**src/rtl/mult_err_accum.sv**
```systemverilog
// Mantissa-error and sign/exponent-mismatch accumulator for three approximate float multipliers,
// measured over a fixed window of counted samples against a precise reference product.
module mult_err_accum #(
  parameter int unsigned WIN_LOG2 = 8,
  parameter int unsigned ACC_W    = 40
) (
  input  logic                clk,
  input  logic                rst_n,
  input  logic                start,
  input  logic                in_valid,
  output logic                in_ready,
  input  logic                exc,
  input  logic [31:0]         result,
  input  logic [31:0]         result_approx,
  input  logic [31:0]         result_drum,
  input  logic [31:0]         result_foil,
  output logic                busy,
  output logic                done,
  output logic [ACC_W-1:0]    err_approx,
  output logic [ACC_W-1:0]    err_drum,
  output logic [ACC_W-1:0]    err_foil,
  output logic [WIN_LOG2:0]   mism_approx,
  output logic [WIN_LOG2:0]   mism_drum,
  output logic [WIN_LOG2:0]   mism_foil
);

  typedef enum logic [1:0] {StIdle, StRun, StDrain, StDone} state_e;

  localparam logic [WIN_LOG2:0] LastCnt = {1'b0, {WIN_LOG2{1'b1}}};

  state_e                  state_q, state_d;
  logic                    drain_q, drain_d;
  logic [WIN_LOG2:0]       cnt_q;
  logic                    hs, hs_cnt, clear;
  logic [2:0][31:0]        dut_res;
  logic [2:0][23:0]        m_err, s1_err_q;
  logic [2:0]              m_mism, s1_mism_q;
  logic                    s1_valid_q;
  logic [2:0][ACC_W:0]     acc_sum;
  logic [2:0][ACC_W-1:0]   acc_q, acc_d;
  logic [2:0][WIN_LOG2:0]  mism_q, mism_d;

  // Returns {mismatch, error}; a sign or exponent difference scores the worst-case error.
  function automatic logic [24:0] metric(input logic [31:0] ref_v, input logic [31:0] x);
    logic [23:0] a, b;
    logic [24:0] r;
    a = {1'b1, ref_v[22:0]};
    b = {1'b1, x[22:0]};
    if (ref_v[31:23] != x[31:23]) r = {1'b1, 24'hFFFFFF};
    else if (a >= b)              r = {1'b0, a - b};
    else                          r = {1'b0, b - a};
    return r;
  endfunction

  assign hs      = in_valid & in_ready;
  assign hs_cnt  = hs & ~exc;
  assign clear   = start & ((state_q == StIdle) | (state_q == StDone));
  assign dut_res = {result_foil, result_drum, result_approx};

  always_comb begin
    m_err   = '0;
    m_mism  = '0;
    acc_sum = '0;
    acc_d   = '0;
    mism_d  = '0;
    for (int i = 0; i < 3; i++) begin
      {m_mism[i], m_err[i]} = metric(result, dut_res[i]);
      acc_sum[i] = {1'b0, acc_q[i]} + (ACC_W+1)'(s1_err_q[i]);
      acc_d[i]   = acc_sum[i][ACC_W] ? {ACC_W{1'b1}} : acc_sum[i][ACC_W-1:0];
      mism_d[i]  = mism_q[i] + (WIN_LOG2+1)'(s1_mism_q[i]);
    end
  end

  always_ff @(posedge clk or negedge rst_n) begin
    if (!rst_n) begin
      state_q <= StIdle;
      drain_q <= 1'b0;
    end else begin
      state_q <= state_d;
      drain_q <= drain_d;
    end
  end

  always_comb begin
    state_d = state_q;
    drain_d = 1'b0;
    unique case (state_q)
      StIdle:  if (start) state_d = StRun;
      StRun:   if (hs_cnt && (cnt_q == LastCnt)) state_d = StDrain;
      StDrain: begin
        if (drain_q) state_d = StDone;
        else         drain_d = 1'b1;
      end
      StDone:  if (start) state_d = StRun;
      default: state_d = StIdle;
    endcase
  end

  always_comb begin
    in_ready = 1'b0;
    busy     = 1'b0;
    done     = 1'b0;
    unique case (state_q)
      StRun: begin
        in_ready = 1'b1;
        busy     = 1'b1;
      end
      StDrain: busy = 1'b1;
      StDone:  done = 1'b1;
      default: ;
    endcase
  end

  always_ff @(posedge clk or negedge rst_n) begin
    if (!rst_n) begin
      cnt_q      <= '0;
      s1_valid_q <= 1'b0;
      s1_err_q   <= '0;
      s1_mism_q  <= '0;
      acc_q      <= '0;
      mism_q     <= '0;
    end else begin
      s1_valid_q <= hs_cnt;
      if (hs_cnt) begin
        s1_err_q  <= m_err;
        s1_mism_q <= m_mism;
      end
      if (clear) begin
        cnt_q      <= '0;
        s1_valid_q <= 1'b0;
        acc_q      <= '0;
        mism_q     <= '0;
      end else begin
        if (hs_cnt) cnt_q <= cnt_q + (WIN_LOG2+1)'(1);
        if (s1_valid_q) begin
          acc_q  <= acc_d;
          mism_q <= mism_d;
        end
      end
    end
  end

  assign err_approx  = acc_q[0];
  assign err_drum    = acc_q[1];
  assign err_foil    = acc_q[2];
  assign mism_approx = mism_q[0];
  assign mism_drum   = mism_q[1];
  assign mism_foil   = mism_q[2];

endmodule

```
**config.mk**
```make
export PLATFORM = ihp-sg13g2
export DESIGN_NAME = mult_err_accum
export DESIGN_NICKNAME = d
export VERILOG_FILES = /design/src/rtl/mult_err_accum.sv
export SDC_FILE = /design/constraint.sdc
export NUM_CORES = 1
export LEC_CHECK = 0
export BUFFER_PORTS_ARGS = -buffer_cell sg13g2_buf_2
export CAP_MARGIN = 30
export CORE_MARGIN = 20
export CORE_UTILIZATION = 25
export DETAILED_ROUTE_END_ITERATION = 8
export PLACE_DENSITY = 0.37
export RECOVER_POWER = 25
export SYNTH_ARGS = -nofsm -noshare
export SYNTH_HDL_FRONTEND = slang
export SYNTH_SLANG_ARGS = --single-unit
```
**constraint.sdc**
```tcl
create_clock -name clk -period 4.9 [get_ports clk]
set_input_delay 1.47 -clock clk [delete_from_list [all_inputs] [get_ports clk]]
set_output_delay 1.47 -clock clk [all_outputs]
set_load 0.03 [all_outputs]
```
== After elaboration in Yosys (flattened, before gate mapping) ==
Index checks and enable logic that the tools add are counted.
Storage, ports and cells
  output and inout bits: 150
  bits in registers: 235
  memory bits (writable): 0
  ROM bits: 0
  memories: 0
  logic and storage cells: 77
  bits in latches: 0
Operators by class
  eq/ne operators: 10
  $mul: 0
  order comparisons: 3
  multiplexer cells: 25
  reduce and logical (&&, ||, !) cells: 7
  shifts and indexed selects: 0
  bitwise logic cells: 5
  add/sub/neg operators: 13
  div/mod/pow operators: 0
Operators with widths (count)
  120-bit 2-to-1 mux: 2
  24-bit subtractor: 6
  40-bit by 24-bit adder with 41-bit output: 3
  40-bit 2-to-1 mux: 3
  25-bit 2-to-1 mux: 3
  24-bit >= comparator: 3
  24-bit 2-to-1 mux: 3
  27-bit 2-to-1 mux: 2
  9-bit by 1-bit adder with 9-bit output: 3
  9-bit != test: 3
  9-bit 2-to-1 mux: 2
  9-bit by 1-bit adder with 9-bit output, second input constant: 1
  9-bit by 8-bit == test with 1-bit output, second input constant: 1
  1-bit 2-to-1 mux: 6
  2-bit 2-to-1 mux: 3
  2-bit case mux with 3 select lines: 1
  2-bit == test, second input constant: 2
  2-bit != test, second input constant: 2
  2-bit nonzero test: 2
  2-bit OR reduction: 2
  1-bit bitwise AND: 3
  3-bit AND reduction: 1
  2-bit by 1-bit == test with 1-bit output, second input constant: 1
  2-bit zero test: 1
  other kinds (4): 4

== Depth between registers and ports, before layout ==
Gate-level depths: netlist of the first run.
  depth in word-level cells: 7
  depth in mapped cells: 20
  depth with buffers taken out: 14

== Least setup slack after synthesis of the first run ==
Ideal clock, no wire load.
  kind: input to register
  start: input port result[10]
  end: register s1_err_q[39] (netlist name)
  arrival time: 3.408 ns
  setup slack: 1.363 ns
  buffers on the path: 3
  cell stages on the path: 17
  setup time: 0.129 ns
  path through: buf_8 -> nor2b_2 -> a21o_1 -> a221oi_1 -> and3_1 -> a221oi_1 -> a221oi_1 -> buf_2 -> a221oi_1 -> nor3_2 -> a21o_2 -> nand2_2 -> buf_2 -> or4_1 -> a22oi_1 -> xnor2_1 -> a22oi_1
Between the ends
  cells in the longest elaborated chain, start to end: 3
  elaborated cells on any way between the ends: 5
Ends and longest elaborated chain
  start: declaration: RTL line 13  | input logic [31:0] result,
  24-bit subtractor, or another cell as far along: RTL line 51  | else r = {1'b0, b - a};
  24-bit 2-to-1 mux (*): RTL line 50  | else if (a >= b) r = {1'b0, a - b};
  25-bit 2-to-1 mux (*): RTL line 49  | if (ref_v[31:23] != x[31:23]) r = {1'b1, 24'hFFFFFF};
  end signal: assignment: RTL line 125  | s1_err_q <= m_err;
  end: declaration: RTL line 36  | logic [2:0][23:0] m_err, s1_err_q;
Mark *: on every way between the ends. The rest lies on a longest branch, timed or not.
A chain may end at the register's enable or synchronous reset.

== Final worst setup path of the first run ==
  start: input port result[0]
  end: register s1_err_q[43] (netlist name)
The elaborated chain is that of the path after synthesis.

==> flow_summary.html, run 1 <==
<table>
<tr><th>Metric</th><th>Value</th></tr>
<tr><th colspan="2">Run status</th></tr>
<tr><td>Run status</td><td>complete, no violations</td></tr>
<tr><th colspan="2">Pwr</th></tr>
<tr><td>Overall power consumption</td><td>6.92 mW</td></tr>
<tr><td>Worst IR drop on VDD</td><td>~3.7 mV</td></tr>
<tr><td>Static power due to leakage</td><td>7400 nW</td></tr>
<tr><td>Power density of the placed cells</td><td>161 nW/um2</td></tr>
<tr><th colspan="2">Global routing</th></tr>
<tr><td>First-pass GRT wire length</td><td>approximately 180 mm</td></tr>
<tr><td>Number of antenna violations at the first check in global routing</td><td>2</td></tr>
<tr><td>Vias in the first global route</td><td>23.4k</td></tr>
<tr><td>Largest net degree at the start of global routing</td><td>9</td></tr>
<tr><td>GRT Util Overall</td><td>0.0815</td></tr>
<tr><td>Overflow after GRT</td><td>0</td></tr>
<tr><th colspan="2">Clock tree</th></tr>
<tr><td>Number of setup buffers added after CTS</td><td>0</td></tr>
<tr><td>H-tree depth</td><td>3</td></tr>
<tr><td>Clock insertion delay at the later pin of the skew report</td><td>280 ps</td></tr>
<tr><td>Maximum clock path buffer count</td><td>3</td></tr>
<tr><td>Root buffer cell</td><td>buf_16</td></tr>
<tr><td>CTS sink cnt</td><td>232</td></tr>
<tr><td>Count of hold-fix buffers inserted at cts</td><td>0</td></tr>
<tr><td>Clock transition at path regs</td><td>30 ps</td></tr>
<tr><td>Number of cells upsized or downsized after cts</td><td>0</td></tr>
<tr><td>Cts bufs inserted</td><td>38</td></tr>
<tr><td>TritonCTS clock tree</td><td>done</td></tr>
<tr><th colspan="2">Floorplanning</th></tr>
<tr><td>Floorplan core area</td><td>159000 um2</td></tr>
<tr><td>Horizontal die dimension</td><td>442 um</td></tr>
<tr><td>DIE AREA</td><td>196000 um2</td></tr>
<tr><td>Num ports</td><td>283</td></tr>
<tr><td>Site row count</td><td>105</td></tr>
<tr><td>Initial Util</td><td>0.254</td></tr>
<tr><td>Chip Height</td><td>around 440 um</td></tr>
<tr><td>Tap cells</td><td>0</td></tr>
<tr><th colspan="2">Drt</th></tr>
<tr><td>Final Routed Wirelength</td><td>approximately 130 mm</td></tr>
<tr><td>Average wire length per cell after detail routing</td><td>36.4 um</td></tr>
<tr><td>Number of DRC markers in iteration 0</td><td>994</td></tr>
<tr><td>Antenna Violating Nets Remaining</td><td>0</td></tr>
<tr><td>Drc violations</td><td>0</td></tr>
<tr><td>Number of vias per cell</td><td>6.57</td></tr>
<tr><td>Vias after detailed routing</td><td>22.8k</td></tr>
<tr><td>Number of iterations in the first detailed-routing pass</td><td>4</td></tr>
<tr><th colspan="2">Timing</th></tr>
<tr><td>Final Hold Vio Count</td><td>0</td></tr>
<tr><td>Final hold slack</td><td>295 ps</td></tr>
<tr><td>Period utilisation layout</td><td>0.861</td></tr>
<tr><td>Max Transition Viols Final</td><td>0</td></tr>
<tr><td>Final worst clock skew</td><td>around 21 ps</td></tr>
<tr><td>Worst max-slew margin expressed relative to the limit</td><td>0.773</td></tr>
<tr><td>Highest clock rate</td><td>0.237 GHz</td></tr>
<tr><td>Aggregate negative setup slack</td><td>0 ps</td></tr>
<tr><td>Final Critical Period</td><td>between 4000 and 5000 ps</td></tr>
<tr><td>Number of setup violations in the final report</td><td>0</td></tr>
<tr><td>Actual slew at the worst max-slew pin</td><td>roughly 570 ps</td></tr>
<tr><td>Max-fanout violation count</td><td>0</td></tr>
<tr><td>Unrepaired setup endpoints after global routing</td><td>false</td></tr>
<tr><th colspan="2">Yosys</th></tr>
<tr><td>Combined area of all synthesized cells</td><td>40500 um2</td></tr>
<tr><td>Synth Warn #</td><td>1</td></tr>
<tr><td>Seq/Total Area, Yosys</td><td>0.281</td></tr>
<tr><td>Number of instances in the synthesized netlist</td><td>about 3.3k</td></tr>
<tr><td>Netlist cell types</td><td>40</td></tr>
<tr><td>Total nets after synthesis</td><td>roughly 3.4k</td></tr>
<tr><td>Avg Inst Size Synth</td><td>12.3 um2</td></tr>
<tr><td>Total of flip-flops plus latches after synthesis</td><td>232</td></tr>
<tr><th colspan="2">Worst hold path</th></tr>
<tr><td>Hold Path Class</td><td>reg -&gt; reg</td></tr>
<tr><th colspan="2">Setup path</th></tr>
<tr><td>Startpoint types</td><td>input port</td></tr>
<tr><td>Setup crit end kind</td><td>flop</td></tr>
<tr><td>Worst reg2reg setup slack</td><td>1640 ps</td></tr>
<tr><td>Critical Setup Path Class</td><td>in -&gt; reg</td></tr>
<tr><td>Data required, critical path</td><td>5030 ps</td></tr>
<tr><td>Data arrival time of the worst path</td><td>4350 ps</td></tr>
<tr><td>CP max FO</td><td>8</td></tr>
<tr><th colspan="2">Placed design</th></tr>
<tr><td>Final RePlAce weighted congestion</td><td>0.544</td></tr>
<tr><td>Post-detailed-placement half-perimeter wirelength</td><td>~110 mm</td></tr>
<tr><td>IO Port Bufs</td><td>282</td></tr>
<tr><th colspan="2">Layout</th></tr>
<tr><td>Post-synthesis to final-layout area growth</td><td>6.27%</td></tr>
<tr><td>Area of the multi-input gates</td><td>24500 um2</td></tr>
<tr><td>Number of inserted diodes</td><td>0</td></tr>
<tr><td>Area taken by flip-flops and latches</td><td>roughly 11000 um2</td></tr>
<tr><td>Fill cell instance count of the final layout</td><td>11.3k</td></tr>
<tr><td>Fraction of layout instances using a drive strength above 1</td><td>0.0970</td></tr>
<tr><td># nets final</td><td>3597</td></tr>
<tr><th colspan="2">Run</th></tr>
<tr><td>Number of max-capacitance violations reported</td><td>0</td></tr>
</table>
[path summary, 6_finish.rpt]
path,endpoint,startpoint,cells past startpoint
setup reg to reg,err_approx[11],s1_err_q[1],16
max in group asynchronous,cnt_q[4],rst_n,5
hold reg to reg,err_drum[33],err_drum[33],2
setup / recovery,s1_err_q[43],result[0],18
hold / removal,err_drum[33],err_drum[33],2
min in group asynchronous,err_approx[6],rst_n,2
[cells in the final DEF, fill, tap and decap left out, types with 21 or more instances in the layout]
master	instances
nand4_1	34
a21oi_1	240
nand3_1	111
nor4_1	32
buf_2	254
nor2b_1	74
a22oi_1	85
buf_1	240
and4_1	21
nand2b_1	83
a21o_1	57
a221oi_1	131
o21ai_1	339
and2_1	121
xor2_1	66
or2_1	39
nand2_1	302
nor3_1	104
mux2_1	27
nor2_1	339
xnor2_1	163
and3_1	28
inv_1	220
buf_16	41
dfrbpq_1	232
[cell type report]
class,count,area share
inverters,228,0.0293
multi-input cells,2470,0.569
repair buffers,494,0.0941
flip-flops and latches,232,0.264
clock buffers,41,0.0433
[where the power goes]
group,internal (mW),total (mW),switching [mW]
combinational,0.676,1.91,1.24
sequential,2.87,3.14,0.266
clock,1.22,1.87,0.641
total,4.77,6.92,2.14
[cell usage after synthesis]
cell,instances,area share
a21oi_2,5,0.0018
a221oi_1,131,0.047
xor2_1,66,0.024
nand2_1,302,0.054
nor2_2,8,0.0022
mux2_1,27,0.012
nor2b_2,6,0.0019
buf_1,230,0.041
buf_8,15,0.0087
a21o_2,2,0.00072
or3_1,15,0.0047
nor3_1,104,0.023
xnor2_1,163,0.058
buf_4,37,0.013
inv_2,7,0.0013
and3_2,2,0.00063
o21ai_1,339,0.076
nor3_2,4,0.0016
nand3b_1,13,0.0041
nor4_1,32,0.0086
or2_1,39,0.0087
nand2b_1,83,0.019
dfrbpq_1,232,0.28
and3_1,28,0.0088
nor2_1,339,0.061
or4_1,13,0.0047
nand2_2,4,0.0011
buf_16,1,0.0011
inv_4,1,0.00027
nand4_1,34,0.0092
and4_1,21,0.0075
and2_1,121,0.027
buf_2,84,0.019
nor4_2,2,0.0011
nor2b_1,74,0.017
a21o_1,57,0.018
a21oi_1,240,0.054
a22oi_1,85,0.023
inv_1,220,0.030
nand3_1,111,0.025
[metrics by stage]
stage / cells / cell area, um2 / setup slack, ps / util
final: 3465 / 43000 / 682 / 0.270
after global routing: 3465 / 43000 / 408 / 0.270
after CTS: 3465 / 43000 / 752 / 0.270
after detailed placement: 3424 / 41200 / 432 / 0.258
after global placement: 3424 / 41200 / 563 / 0.258
after floorplan: 3297 / 40500 / 1360 / -
[layer usage]
layer / up-vias / routed length, um / GRT usage / share of wire
Metal3: 323 / 64600 / 0.152 / 0.51
Metal4: 7 / 2210 / 0 / 0.018
Metal2: 10700 / 59200 / 0.175 / 0.47
Metal5: - / 53 / 0 / 0.00042
Metal1: 11700 / - / - / -
[logic make-up (layout without fill, tap and decap cells)]
kind of cell    count (synthesis)  after routing  synth area share
mux                            27             27            0.0121
xor+xnor                      229            229            0.0822
simple gates                 1355           1355             0.290
flops                         232            232             0.281
buf+inv                       595            763             0.114
compound gates                859            859             0.220
[registers in the layout (all words and copies together) (netlist names), 2 cells and up]
signal       flops
err_drum        40
mism_drum        9
state_q          2
s1_mism_q        2
mism_foil        9
s1_err_q        70
cnt_q            9
err_approx      40
err_foil        40
mism_approx      9
[critical path: stages]
cell,delay [ps]
buf_2,90
buf_1,140
nor2b_2,90
o21ai_1,90
and4_1,130
o21ai_1,240
a221oi_1,220
a221oi_1,310
a221oi_1,130
nor3_2,230
a21oi_2,170
nor2_2,130
buf_1,230
buf_1,150
mux2_1,190
a22oi_1,110
xnor2_1,150
a22oi_1,70
Note: power is estimated with default switching activity, not from simulation.
==> run 2, diff against run 1 <==
PLACE_DENSITY = default   (was 0.37)
PLACE_DENSITY_LB_ADDON = 0.2   (was default)
==> flow_summary.html, run 2 (synthesized netlist as in run 1, its figures left out) <==
<table>
<tr><th>Metric</th><th>Value</th></tr>
<tr><th colspan="2">Run status</th></tr>
<tr><td>Run status</td><td>complete, no violations</td></tr>
<tr><th colspan="2">Timing</th></tr>
<tr><td>Final Critical Period</td><td>4140 ps (-77.3 ps)</td></tr>
<tr><td>Final worst clock skew</td><td>8.01 ps (-12.6 ps)</td></tr>
<tr><td>Period utilisation layout</td><td>0.845 (-0.0158)</td></tr>
<tr><td>Worst max-slew margin expressed relative to the limit</td><td>0.760 (-0.0130)</td></tr>
<tr><td>Unrepaired setup endpoints after global routing</td><td>false</td></tr>
<tr><td>Actual slew at the worst max-slew pin</td><td>602 ps (+32.7 ps)</td></tr>
<tr><td>Number of setup violations in the final report</td><td>0 (unchanged)</td></tr>
<tr><td>Max Transition Viols Final</td><td>0 (unchanged)</td></tr>
<tr><td>Final setup margin</td><td>759 ps (+77.3 ps)</td></tr>
<tr><td>Aggregate negative setup slack</td><td>0 ps (unchanged)</td></tr>
<tr><td>Highest clock rate</td><td>0.241 GHz (+1.9%)</td></tr>
<tr><td>Final Hold Vio Count</td><td>0 (unchanged)</td></tr>
<tr><td>Max-fanout violation count</td><td>0 (unchanged)</td></tr>
<tr><th colspan="2">Placed design</th></tr>
<tr><td>Final RePlAce weighted congestion</td><td>0.539 (-0.81%)</td></tr>
<tr><td>Post-detailed-placement half-perimeter wirelength</td><td>103 mm (-3.3%)</td></tr>
<tr><td>Setup WS pre-CTS</td><td>573 ps (+141 ps)</td></tr>
<tr><td>IO Port Bufs</td><td>282 (unchanged)</td></tr>
<tr><th colspan="2">Drt</th></tr>
<tr><td>Wire length on Metal4</td><td>2.61 mm (+18%)</td></tr>
<tr><td>Number of vias per cell</td><td>6.61 (+0.61%)</td></tr>
<tr><td>Number of iterations in the first detailed-routing pass</td><td>5 (+1)</td></tr>
<tr><td>Final Routed Wirelength</td><td>122 mm (-3.6%)</td></tr>
<tr><td>Average wire length per cell after detail routing</td><td>35.2 um (-3.4%)</td></tr>
<tr><td>Number of DRC markers in iteration 0</td><td>1129 (+14%)</td></tr>
<tr><td>Metal3 wirelength from detailed routing</td><td>62.5 mm (-3.3%)</td></tr>
<tr><td>Drc violations</td><td>0 (unchanged)</td></tr>
<tr><td>Vias after detailed routing</td><td>22.8k (+0.37%)</td></tr>
<tr><td>Total routed wire length on the Metal2 layer</td><td>56.3 mm (-4.9%)</td></tr>
<tr><td>Antenna Violating Nets Remaining</td><td>0 (unchanged)</td></tr>
<tr><th colspan="2">Setup path</th></tr>
<tr><td>FF-to-FF path depth</td><td>14 (-2)</td></tr>
<tr><td>CP max FO</td><td>8 (unchanged)</td></tr>
<tr><td>Critical path origin</td><td>result[4]</td></tr>
<tr><td>Setup crit end kind</td><td>flop</td></tr>
<tr><td>Destination of the critical timing path</td><td>s1_err_q[67]</td></tr>
<tr><td>Critical Setup Path Class</td><td>in -&gt; reg</td></tr>
<tr><td>Critical register-to-register path endpoint</td><td>err_drum[16]</td></tr>
<tr><td>Data required, critical path</td><td>4990 ps (-40 ps)</td></tr>
<tr><td>Reg-to-reg critical path startpoint</td><td>s1_err_q[30]</td></tr>
<tr><td>Data arrival time of the worst path</td><td>4230 ps (-120 ps)</td></tr>
<tr><td>Worst reg2reg setup slack</td><td>1660 ps (+20 ps)</td></tr>
<tr><td>Startpoint types</td><td>input port</td></tr>
<tr><th colspan="2">Worst hold path</th></tr>
<tr><td>Hold Path Class</td><td>reg -&gt; reg</td></tr>
<tr><td>Worst Hold Launch</td><td>state_q[0]</td></tr>
<tr><th colspan="2">Pwr</th></tr>
<tr><td>Power density of the placed cells</td><td>161 nW/um2 (about the same)</td></tr>
<tr><td>Worst IR drop on VDD</td><td>4.63 mV (+24%)</td></tr>
<tr><td>Static power due to leakage</td><td>7420 nW (+0.25%)</td></tr>
<tr><th colspan="2">Floorplanning</th></tr>
<tr><td>Tap cells</td><td>0 (unchanged)</td></tr>
<tr><td>Floorplan core area</td><td>159000 um2 (unchanged)</td></tr>
<tr><td>Horizontal die dimension</td><td>442 um (unchanged)</td></tr>
<tr><td>DIE AREA</td><td>196000 um2 (unchanged)</td></tr>
<tr><td>Initial Util</td><td>0.254 (unchanged)</td></tr>
<tr><td>Num ports</td><td>283 (unchanged)</td></tr>
<tr><td>Site row count</td><td>105 (unchanged)</td></tr>
<tr><td>Chip Height</td><td>442 um (unchanged)</td></tr>
<tr><th colspan="2">Layout</th></tr>
<tr><td>Max FFs per register</td><td>70 (unchanged)</td></tr>
<tr><td>Most used cells in the layout excluding fill and tap cells</td><td>339 x nor2_1, 339 x o21ai_1, 302 x nand2_1, 243 x buf_2, 243 x buf_1</td></tr>
<tr><td>Fraction of layout instances using a drive strength above 1</td><td>0.0940 (-0.00296)</td></tr>
<tr><td>Post-synthesis to final-layout area growth</td><td>6.08%</td></tr>
<tr><td># nets final</td><td>3589 (-0.22%)</td></tr>
<tr><td>Post-layout util</td><td>0.269 (-0.000490)</td></tr>
<tr><td>Number of inserted diodes</td><td>0 (unchanged)</td></tr>
<tr><td>Register name with the most flops</td><td>s1_err_q</td></tr>
<tr><th colspan="2">Clock tree</th></tr>
<tr><td>Clock transition at path regs</td><td>30 ps (about the same)</td></tr>
<tr><td>Count of hold-fix buffers inserted at cts</td><td>0 (unchanged)</td></tr>
<tr><td>Cts bufs inserted</td><td>38 (unchanged)</td></tr>
<tr><td>Number of cells upsized or downsized after cts</td><td>0 (unchanged)</td></tr>
<tr><td>CTS sink cnt</td><td>232 (unchanged)</td></tr>
<tr><td>TritonCTS clock tree</td><td>done</td></tr>
<tr><td>Root buffer cell</td><td>buf_16</td></tr>
<tr><td>Clock insertion delay at the later pin of the skew report</td><td>270 ps (about the same)</td></tr>
<tr><td>Number of setup buffers added after CTS</td><td>0 (unchanged)</td></tr>
<tr><td>H-tree depth</td><td>3 (unchanged)</td></tr>
<tr><td>Maximum clock path buffer count</td><td>3 (unchanged)</td></tr>
<tr><th colspan="2">Global routing</th></tr>
<tr><td>First-pass GRT wire length</td><td>175 mm (-3.4%)</td></tr>
<tr><td>Number of antenna violations at the first check in global routing</td><td>2 (unchanged)</td></tr>
<tr><td>GRT Util Overall</td><td>0.0783 (-0.00325)</td></tr>
<tr><td>Overflow after GRT</td><td>0 (unchanged)</td></tr>
<tr><td>Vias in the first global route</td><td>23.3k (-0.52%)</td></tr>
<tr><td>Largest net degree at the start of global routing</td><td>9 (unchanged)</td></tr>
<tr><th colspan="2">Run</th></tr>
<tr><td>Number of max-capacitance violations reported</td><td>0 (unchanged)</td></tr>
</table>
run 2: cell count changes in the layout (fill, tap and decap cells not counted):
cell   previous run  this run
buf_1           240       243
buf_2           254       243
run 2: stage by stage:
| step | instance area [um2] | total power, mW | instances | hold slack, ps |
|---|---|---|---|---|
| floorplan | 40500 | 4.43 | 3297 | 266 |
| global placement | 41100 | 5.11 | 3416 | 291 |
| global route | 42900 | 7.25 | 3457 | 317 |
| detailed placement | 41100 | 5.10 | 3416 | 290 |
| finish | 42900 | 6.91 | 3457 | 299 |
| CTS | 43000 | 6.97 | 3457 | 299 |
run 2: worst max-delay path: stages:
cell and delay [ps]:
buf_2 90, buf_1 200, nand2b_1 270, o21ai_1 210, nor2b_1 170, o21ai_1 90
and4_1 160, a21o_1 150, nand4_1 60, nand4_1 240, buf_1 200, a221oi_1 440
a21o_1 180, a21oi_1 70, nor4_1 220
run 2: how the worst min path moves through the flow:
| stage | end | cells past startpoint |
|---|---|---|
| global route | err_drum[33] | 2 |
| detailed placement | drain_q | 1 |
| floorplan | drain_q | 1 |
| global placement | drain_q | 1 |
| finish | drain_q | 1 |
| CTS | drain_q | 1 |
run 2: metal layers:
layer   GRT usage  vias up  part of all wire
Metal2      0.168    10800              0.46
Metal3      0.146      420              0.51
Metal1          -    11700                 -
Metal5   0.000363        -            0.0015
Metal4  0.0000213        8             0.021
run 2: power by group:
group | switching, mW | internal (mW)
combinational | 1.24 | 0.669
clock | 0.639 | 1.22
sequential | 0.264 | 2.87
run 2: area by class of cell:
cell class                      instances  area, um2
Multi-Input combinational cell       2470      24500
Clock buffer                           41       1860
Fill cell                           11200     117000
Timing Repair Buffer                  486       3970
Inverter                              228       1260
Sequential cell                       232      11400
==> run 3, diff against run 2 <==
ABC_AREA = 1   (was default)
clock period = 3.7 ns   (was 4.9 ns; I/O delays follow)
==> flow_summary.html, run 3 <==
<table>
<tr><th>Metric</th><th>Value</th></tr>
<tr><th colspan="2">Floorplanning</th></tr>
<tr><td>DIE AREA</td><td>175000 um2 (-11%)</td></tr>
<tr><td>Chip Height</td><td>418 um (-5.4%)</td></tr>
<tr><td>Floorplan core area</td><td>141000 um2 (-11%)</td></tr>
<tr><td>Num ports</td><td>283 (unchanged)</td></tr>
<tr><td>Site row count</td><td>99 (-5.7%)</td></tr>
<tr><td>Horizontal die dimension</td><td>418 um (-5.4%)</td></tr>
<tr><td>Initial Util</td><td>0.253 (-0.000734)</td></tr>
<tr><td>Tap cells</td><td>0 (unchanged)</td></tr>
<tr><th colspan="2">Global routing</th></tr>
<tr><td>Overflow after GRT</td><td>0 (unchanged)</td></tr>
<tr><td>Number of antenna violations at the first check in global routing</td><td>1 (-1)</td></tr>
<tr><td>Metal3 routing resource usage after global routing</td><td>0.144 (-0.00205)</td></tr>
<tr><td>Global-route Metal4 utilization</td><td>0.000641 (+0.000619)</td></tr>
<tr><td>First-pass GRT wire length</td><td>157 mm (-11%)</td></tr>
<tr><td>Layer with the highest usage after global routing</td><td>Metal2</td></tr>
<tr><td>Largest net degree at the start of global routing</td><td>9 (unchanged)</td></tr>
<tr><td>Metal2 global-route usage</td><td>0.169 (+0.00136)</td></tr>
<tr><td>GRT Util Overall</td><td>0.0781 (-0.000221)</td></tr>
<tr><td>Vias in the first global route</td><td>21.7k (-6.7%)</td></tr>
<tr><th colspan="2">Pwr</th></tr>
<tr><td>Power density of the placed cells</td><td>275 nW/um2 (+71%)</td></tr>
<tr><td>Static power due to leakage</td><td>6420 nW (-14%)</td></tr>
<tr><td>Overall power consumption</td><td>11.1 mW (+61%)</td></tr>
<tr><td>Worst IR drop on VDD</td><td>8.26 mV (+78%)</td></tr>
<tr><th colspan="2">Layout</th></tr>
<tr><td>Max FFs per register</td><td>70 (unchanged)</td></tr>
<tr><td>Post-synthesis to final-layout area growth</td><td>12.7%</td></tr>
<tr><td># nets final</td><td>3752 (+4.5%)</td></tr>
<tr><td>Final design instance area without fill</td><td>40300 um2 (-6.1%)</td></tr>
<tr><td>Number of inserted diodes</td><td>0 (unchanged)</td></tr>
<tr><td>Commonest non-fill, non-tap cell in the layout</td><td>nand2_1</td></tr>
<tr><td>Fraction of layout instances using a drive strength above 1</td><td>0.105 (+0.0106)</td></tr>
<tr><td>Fill cell instance count of the final layout</td><td>10.1k (-10%)</td></tr>
<tr><td>Register name with the most flops</td><td>s1_err_q</td></tr>
<tr><td>Most used cells in the layout excluding fill and tap cells</td><td>619 x nand2_1, 610 x inv_1, 417 x nor2_1, 322 x a21oi_1, 298 x o21ai_1</td></tr>
<tr><td>Count of non-filler cells in the finished layout</td><td>3622 (+4.8%)</td></tr>
<tr><th colspan="2">Yosys</th></tr>
<tr><td>Total nets after synthesis</td><td>3376 (-1.6%)</td></tr>
<tr><td>Synth Warn #</td><td>1 (unchanged)</td></tr>
<tr><td>Most common library cells after synthesis</td><td>619 x nand2_1, 608 x inv_1, 417 x nor2_1</td></tr>
<tr><td>Netlist cell types</td><td>35 (-13%)</td></tr>
<tr><td>Leading cell types by total area after synthesis</td><td>dfrbpq_1 32%, nand2_1 13%, inv_1 9.3%</td></tr>
<tr><td>Combined area of all synthesized cells</td><td>35800 um2 (-12%)</td></tr>
<tr><td>Share of Yosys cell area claimed by the top area cell type</td><td>0.318 (+0.0369)</td></tr>
<tr><td>Number of instances in the synthesized netlist</td><td>3243 (-1.6%)</td></tr>
<tr><td>Leading cell type by number of instances after synthesis</td><td>nand2_1</td></tr>
<tr><td>Library cell with the largest summed area after synthesis</td><td>dfrbpq_1</td></tr>
<tr><td>Seq/Total Area, Yosys</td><td>0.318 (+0.0369)</td></tr>
<tr><td>Avg Inst Size Synth</td><td>11.0 um2 (-10%)</td></tr>
<tr><td>Total of flip-flops plus latches after synthesis</td><td>232 (unchanged)</td></tr>
<tr><td>Leading register cell type out of synthesis</td><td>dfrbpq_1</td></tr>
<tr><th colspan="2">Setup path</th></tr>
<tr><td>Reg-to-reg critical path startpoint</td><td>err_foil[1]</td></tr>
<tr><td>Largest stage delay, worst path</td><td>160 ps (-280 ps)</td></tr>
<tr><td>Critical register-to-register path endpoint</td><td>err_foil[9]</td></tr>
<tr><td>Worst reg2reg setup slack</td><td>670 ps (-990 ps)</td></tr>
<tr><td>Data required, critical path</td><td>3840 ps (-1150 ps)</td></tr>
<tr><td>Setup crit end kind</td><td>flop</td></tr>
<tr><td>Data arrival time of the worst path</td><td>3510 ps (-720 ps)</td></tr>
<tr><td>Most frequent cell on the critical path</td><td>nand2_1</td></tr>
<tr><td>Critical path origin</td><td>result[7]</td></tr>
<tr><td>Startpoint types</td><td>input port</td></tr>
<tr><td>Slowest stage cell on the critical path</td><td>o21ai_1</td></tr>
<tr><td>Buffering stage count on the worst path with inverters included</td><td>7 (+4)</td></tr>
<tr><td>Kind of cell adding the most delay to the critical path</td><td>simple AND/OR/NAND/NOR gates</td></tr>
<tr><td>CP max FO</td><td>8 (unchanged)</td></tr>
<tr><td>FF-to-FF path depth</td><td>26 (+12)</td></tr>
<tr><td>Critical Setup Path Class</td><td>in -&gt; reg</td></tr>
<tr><th colspan="2">Drt</th></tr>
<tr><td>Average wire length per cell after detail routing</td><td>29.7 um (-16%)</td></tr>
<tr><td>Antenna Violating Nets Remaining</td><td>0 (unchanged)</td></tr>
<tr><td>Metal3 wirelength from detailed routing</td><td>53.7 mm (-14%)</td></tr>
<tr><td>Number of DRC markers in iteration 0</td><td>795 (-30%)</td></tr>
<tr><td>Final Routed Wirelength</td><td>107 mm (-12%)</td></tr>
<tr><td>Drc violations</td><td>0 (unchanged)</td></tr>
<tr><td>Wire length on Metal4</td><td>1.97 mm (-25%)</td></tr>
<tr><td>Number of vias per cell</td><td>5.78 (-12%)</td></tr>
<tr><td>Number of iterations in the first detailed-routing pass</td><td>5 (unchanged)</td></tr>
<tr><td>Total routed wire length on the Metal2 layer</td><td>51.7 mm (-8.2%)</td></tr>
<tr><td>Vias after detailed routing</td><td>21.0k (-8.3%)</td></tr>
<tr><th colspan="2">Timing</th></tr>
<tr><td>Number of setup violations in the final report</td><td>0 (unchanged)</td></tr>
<tr><td>Max Transition Viols Final</td><td>0 (unchanged)</td></tr>
<tr><td>Actual slew at the worst max-slew pin</td><td>452 ps (-150 ps)</td></tr>
<tr><td>Final hold slack</td><td>245 ps (-54.8 ps)</td></tr>
<tr><td>Final worst clock skew</td><td>19.6 ps (+11.6 ps)</td></tr>
<tr><td>Highest clock rate</td><td>0.297 GHz</td></tr>
<tr><td>Worst max-slew margin expressed relative to the limit</td><td>0.820 (+0.0598)</td></tr>
<tr><td>Unrepaired setup endpoints after global routing</td><td>false</td></tr>
<tr><td>Final Hold Vio Count</td><td>0 (unchanged)</td></tr>
<tr><td>Final Critical Period</td><td>3370 ps</td></tr>
<tr><td>Period utilisation layout</td><td>0.910</td></tr>
<tr><td>Max-fanout violation count</td><td>0 (unchanged)</td></tr>
<tr><td>Aggregate negative setup slack</td><td>0 ps (unchanged)</td></tr>
<tr><th colspan="2">Clock tree</th></tr>
<tr><td>Clock insertion delay at the later pin of the skew report</td><td>280 ps (about the same)</td></tr>
<tr><td>Count of hold-fix buffers inserted at cts</td><td>0 (unchanged)</td></tr>
<tr><td>H-tree depth</td><td>3 (unchanged)</td></tr>
<tr><td>TritonCTS clock tree</td><td>done</td></tr>
<tr><td>Clock transition at path regs</td><td>20 ps (about the same)</td></tr>
<tr><td>Number of cells upsized or downsized after cts</td><td>0 (unchanged)</td></tr>
<tr><td>Root buffer cell</td><td>buf_16</td></tr>
<tr><td>CTS sink cnt</td><td>232 (unchanged)</td></tr>
<tr><td>Number of setup buffers added after CTS</td><td>0 (unchanged)</td></tr>
<tr><td>Cts bufs inserted</td><td>39 (+2.6%)</td></tr>
<tr><td>Maximum clock path buffer count</td><td>3 (unchanged)</td></tr>
<tr><th colspan="2">Run</th></tr>
<tr><td>Number of max-capacitance violations reported</td><td>0 (unchanged)</td></tr>
<tr><th colspan="2">Run status</th></tr>
<tr><td>Run status</td><td>complete, no violations</td></tr>
<tr><th colspan="2">Placed design</th></tr>
<tr><td>Number of placed instances, taps included</td><td>3578 (+4.7%)</td></tr>
<tr><td>Final RePlAce weighted congestion</td><td>0.541 (+0.26%)</td></tr>
<tr><td>Cell area reported after detailed placement</td><td>38400 um2 (-6.6%)</td></tr>
<tr><td>Post-detailed-placement half-perimeter wirelength</td><td>91.6 mm (-11%)</td></tr>
<tr><td>IO Port Bufs</td><td>282 (unchanged)</td></tr>
<tr><th colspan="2">Worst hold path</th></tr>
<tr><td>Endpoint, Worst Hold</td><td>drain_q</td></tr>
<tr><td>Hold Path Class</td><td>reg -&gt; reg</td></tr>
<tr><td>Worst Hold Launch</td><td>drain_q</td></tr>
<tr><td>Min-Delay Path Depth</td><td>1 (unchanged)</td></tr>
</table>
run 3: worst max path at each step:
stage                         to  slack (ps)  cells after the start
floorplan           s1_err_q[56]         640                     21
global placement    s1_err_q[43]         150                     27
detailed placement  s1_err_q[43]         110                     27
CTS                 s1_err_q[43]         440                     27
global route        s1_err_q[19]          40                     27
finish              s1_err_q[43]         330                     27
run 3: logic make-up after synthesis:
family,count (synthesis),share of synthesized area
and+or+nand+nor,1455,0.321
buffers and inverters,732,0.128
AOI/OAI and AO/OA,718,0.190
DFF,232,0.318
xor gates and xnor gates,101,0.0410
muxes,5,0.00254
run 3: final cells by class:
cell class | count | area [um2] | area share
multi-input cells | 2279 | 19800 | 0.492
flip-flops and latches | 232 | 11400 | 0.282
repair buffers | 449 | 3810 | 0.0946
inverters | 618 | 3400 | 0.0843
clock buffers | 42 | 1910 | 0.0473
clock inverters | 2 | 10.9 | 0.000270
run 3: stage by stage:
step / setup WS [ps] / utilization
floorplan: 642 / -
detailed placement: 110 / 0.272
global placement: 151 / 0.272
CTS: 440 / 0.285
finish: 331 / 0.285
global route: 37.2 / 0.285
run 3: report_power, final:
group | total [mW] | switching (mW) | internal [mW]
Combinational | 4.13 | 2.60 | 1.53
Clock | 2.54 | 0.876 | 1.65
Sequential | 4.42 | 0.356 | 4.07
Total | 11.1 | 3.83 | 7.25
run 3: routing by layer:
layer,part of all wire,vias up
Metal5,0.00060,-
Metal4,0.018,2
Metal3,0.50,258
Metal2,0.48,9561
Metal1,-,11100
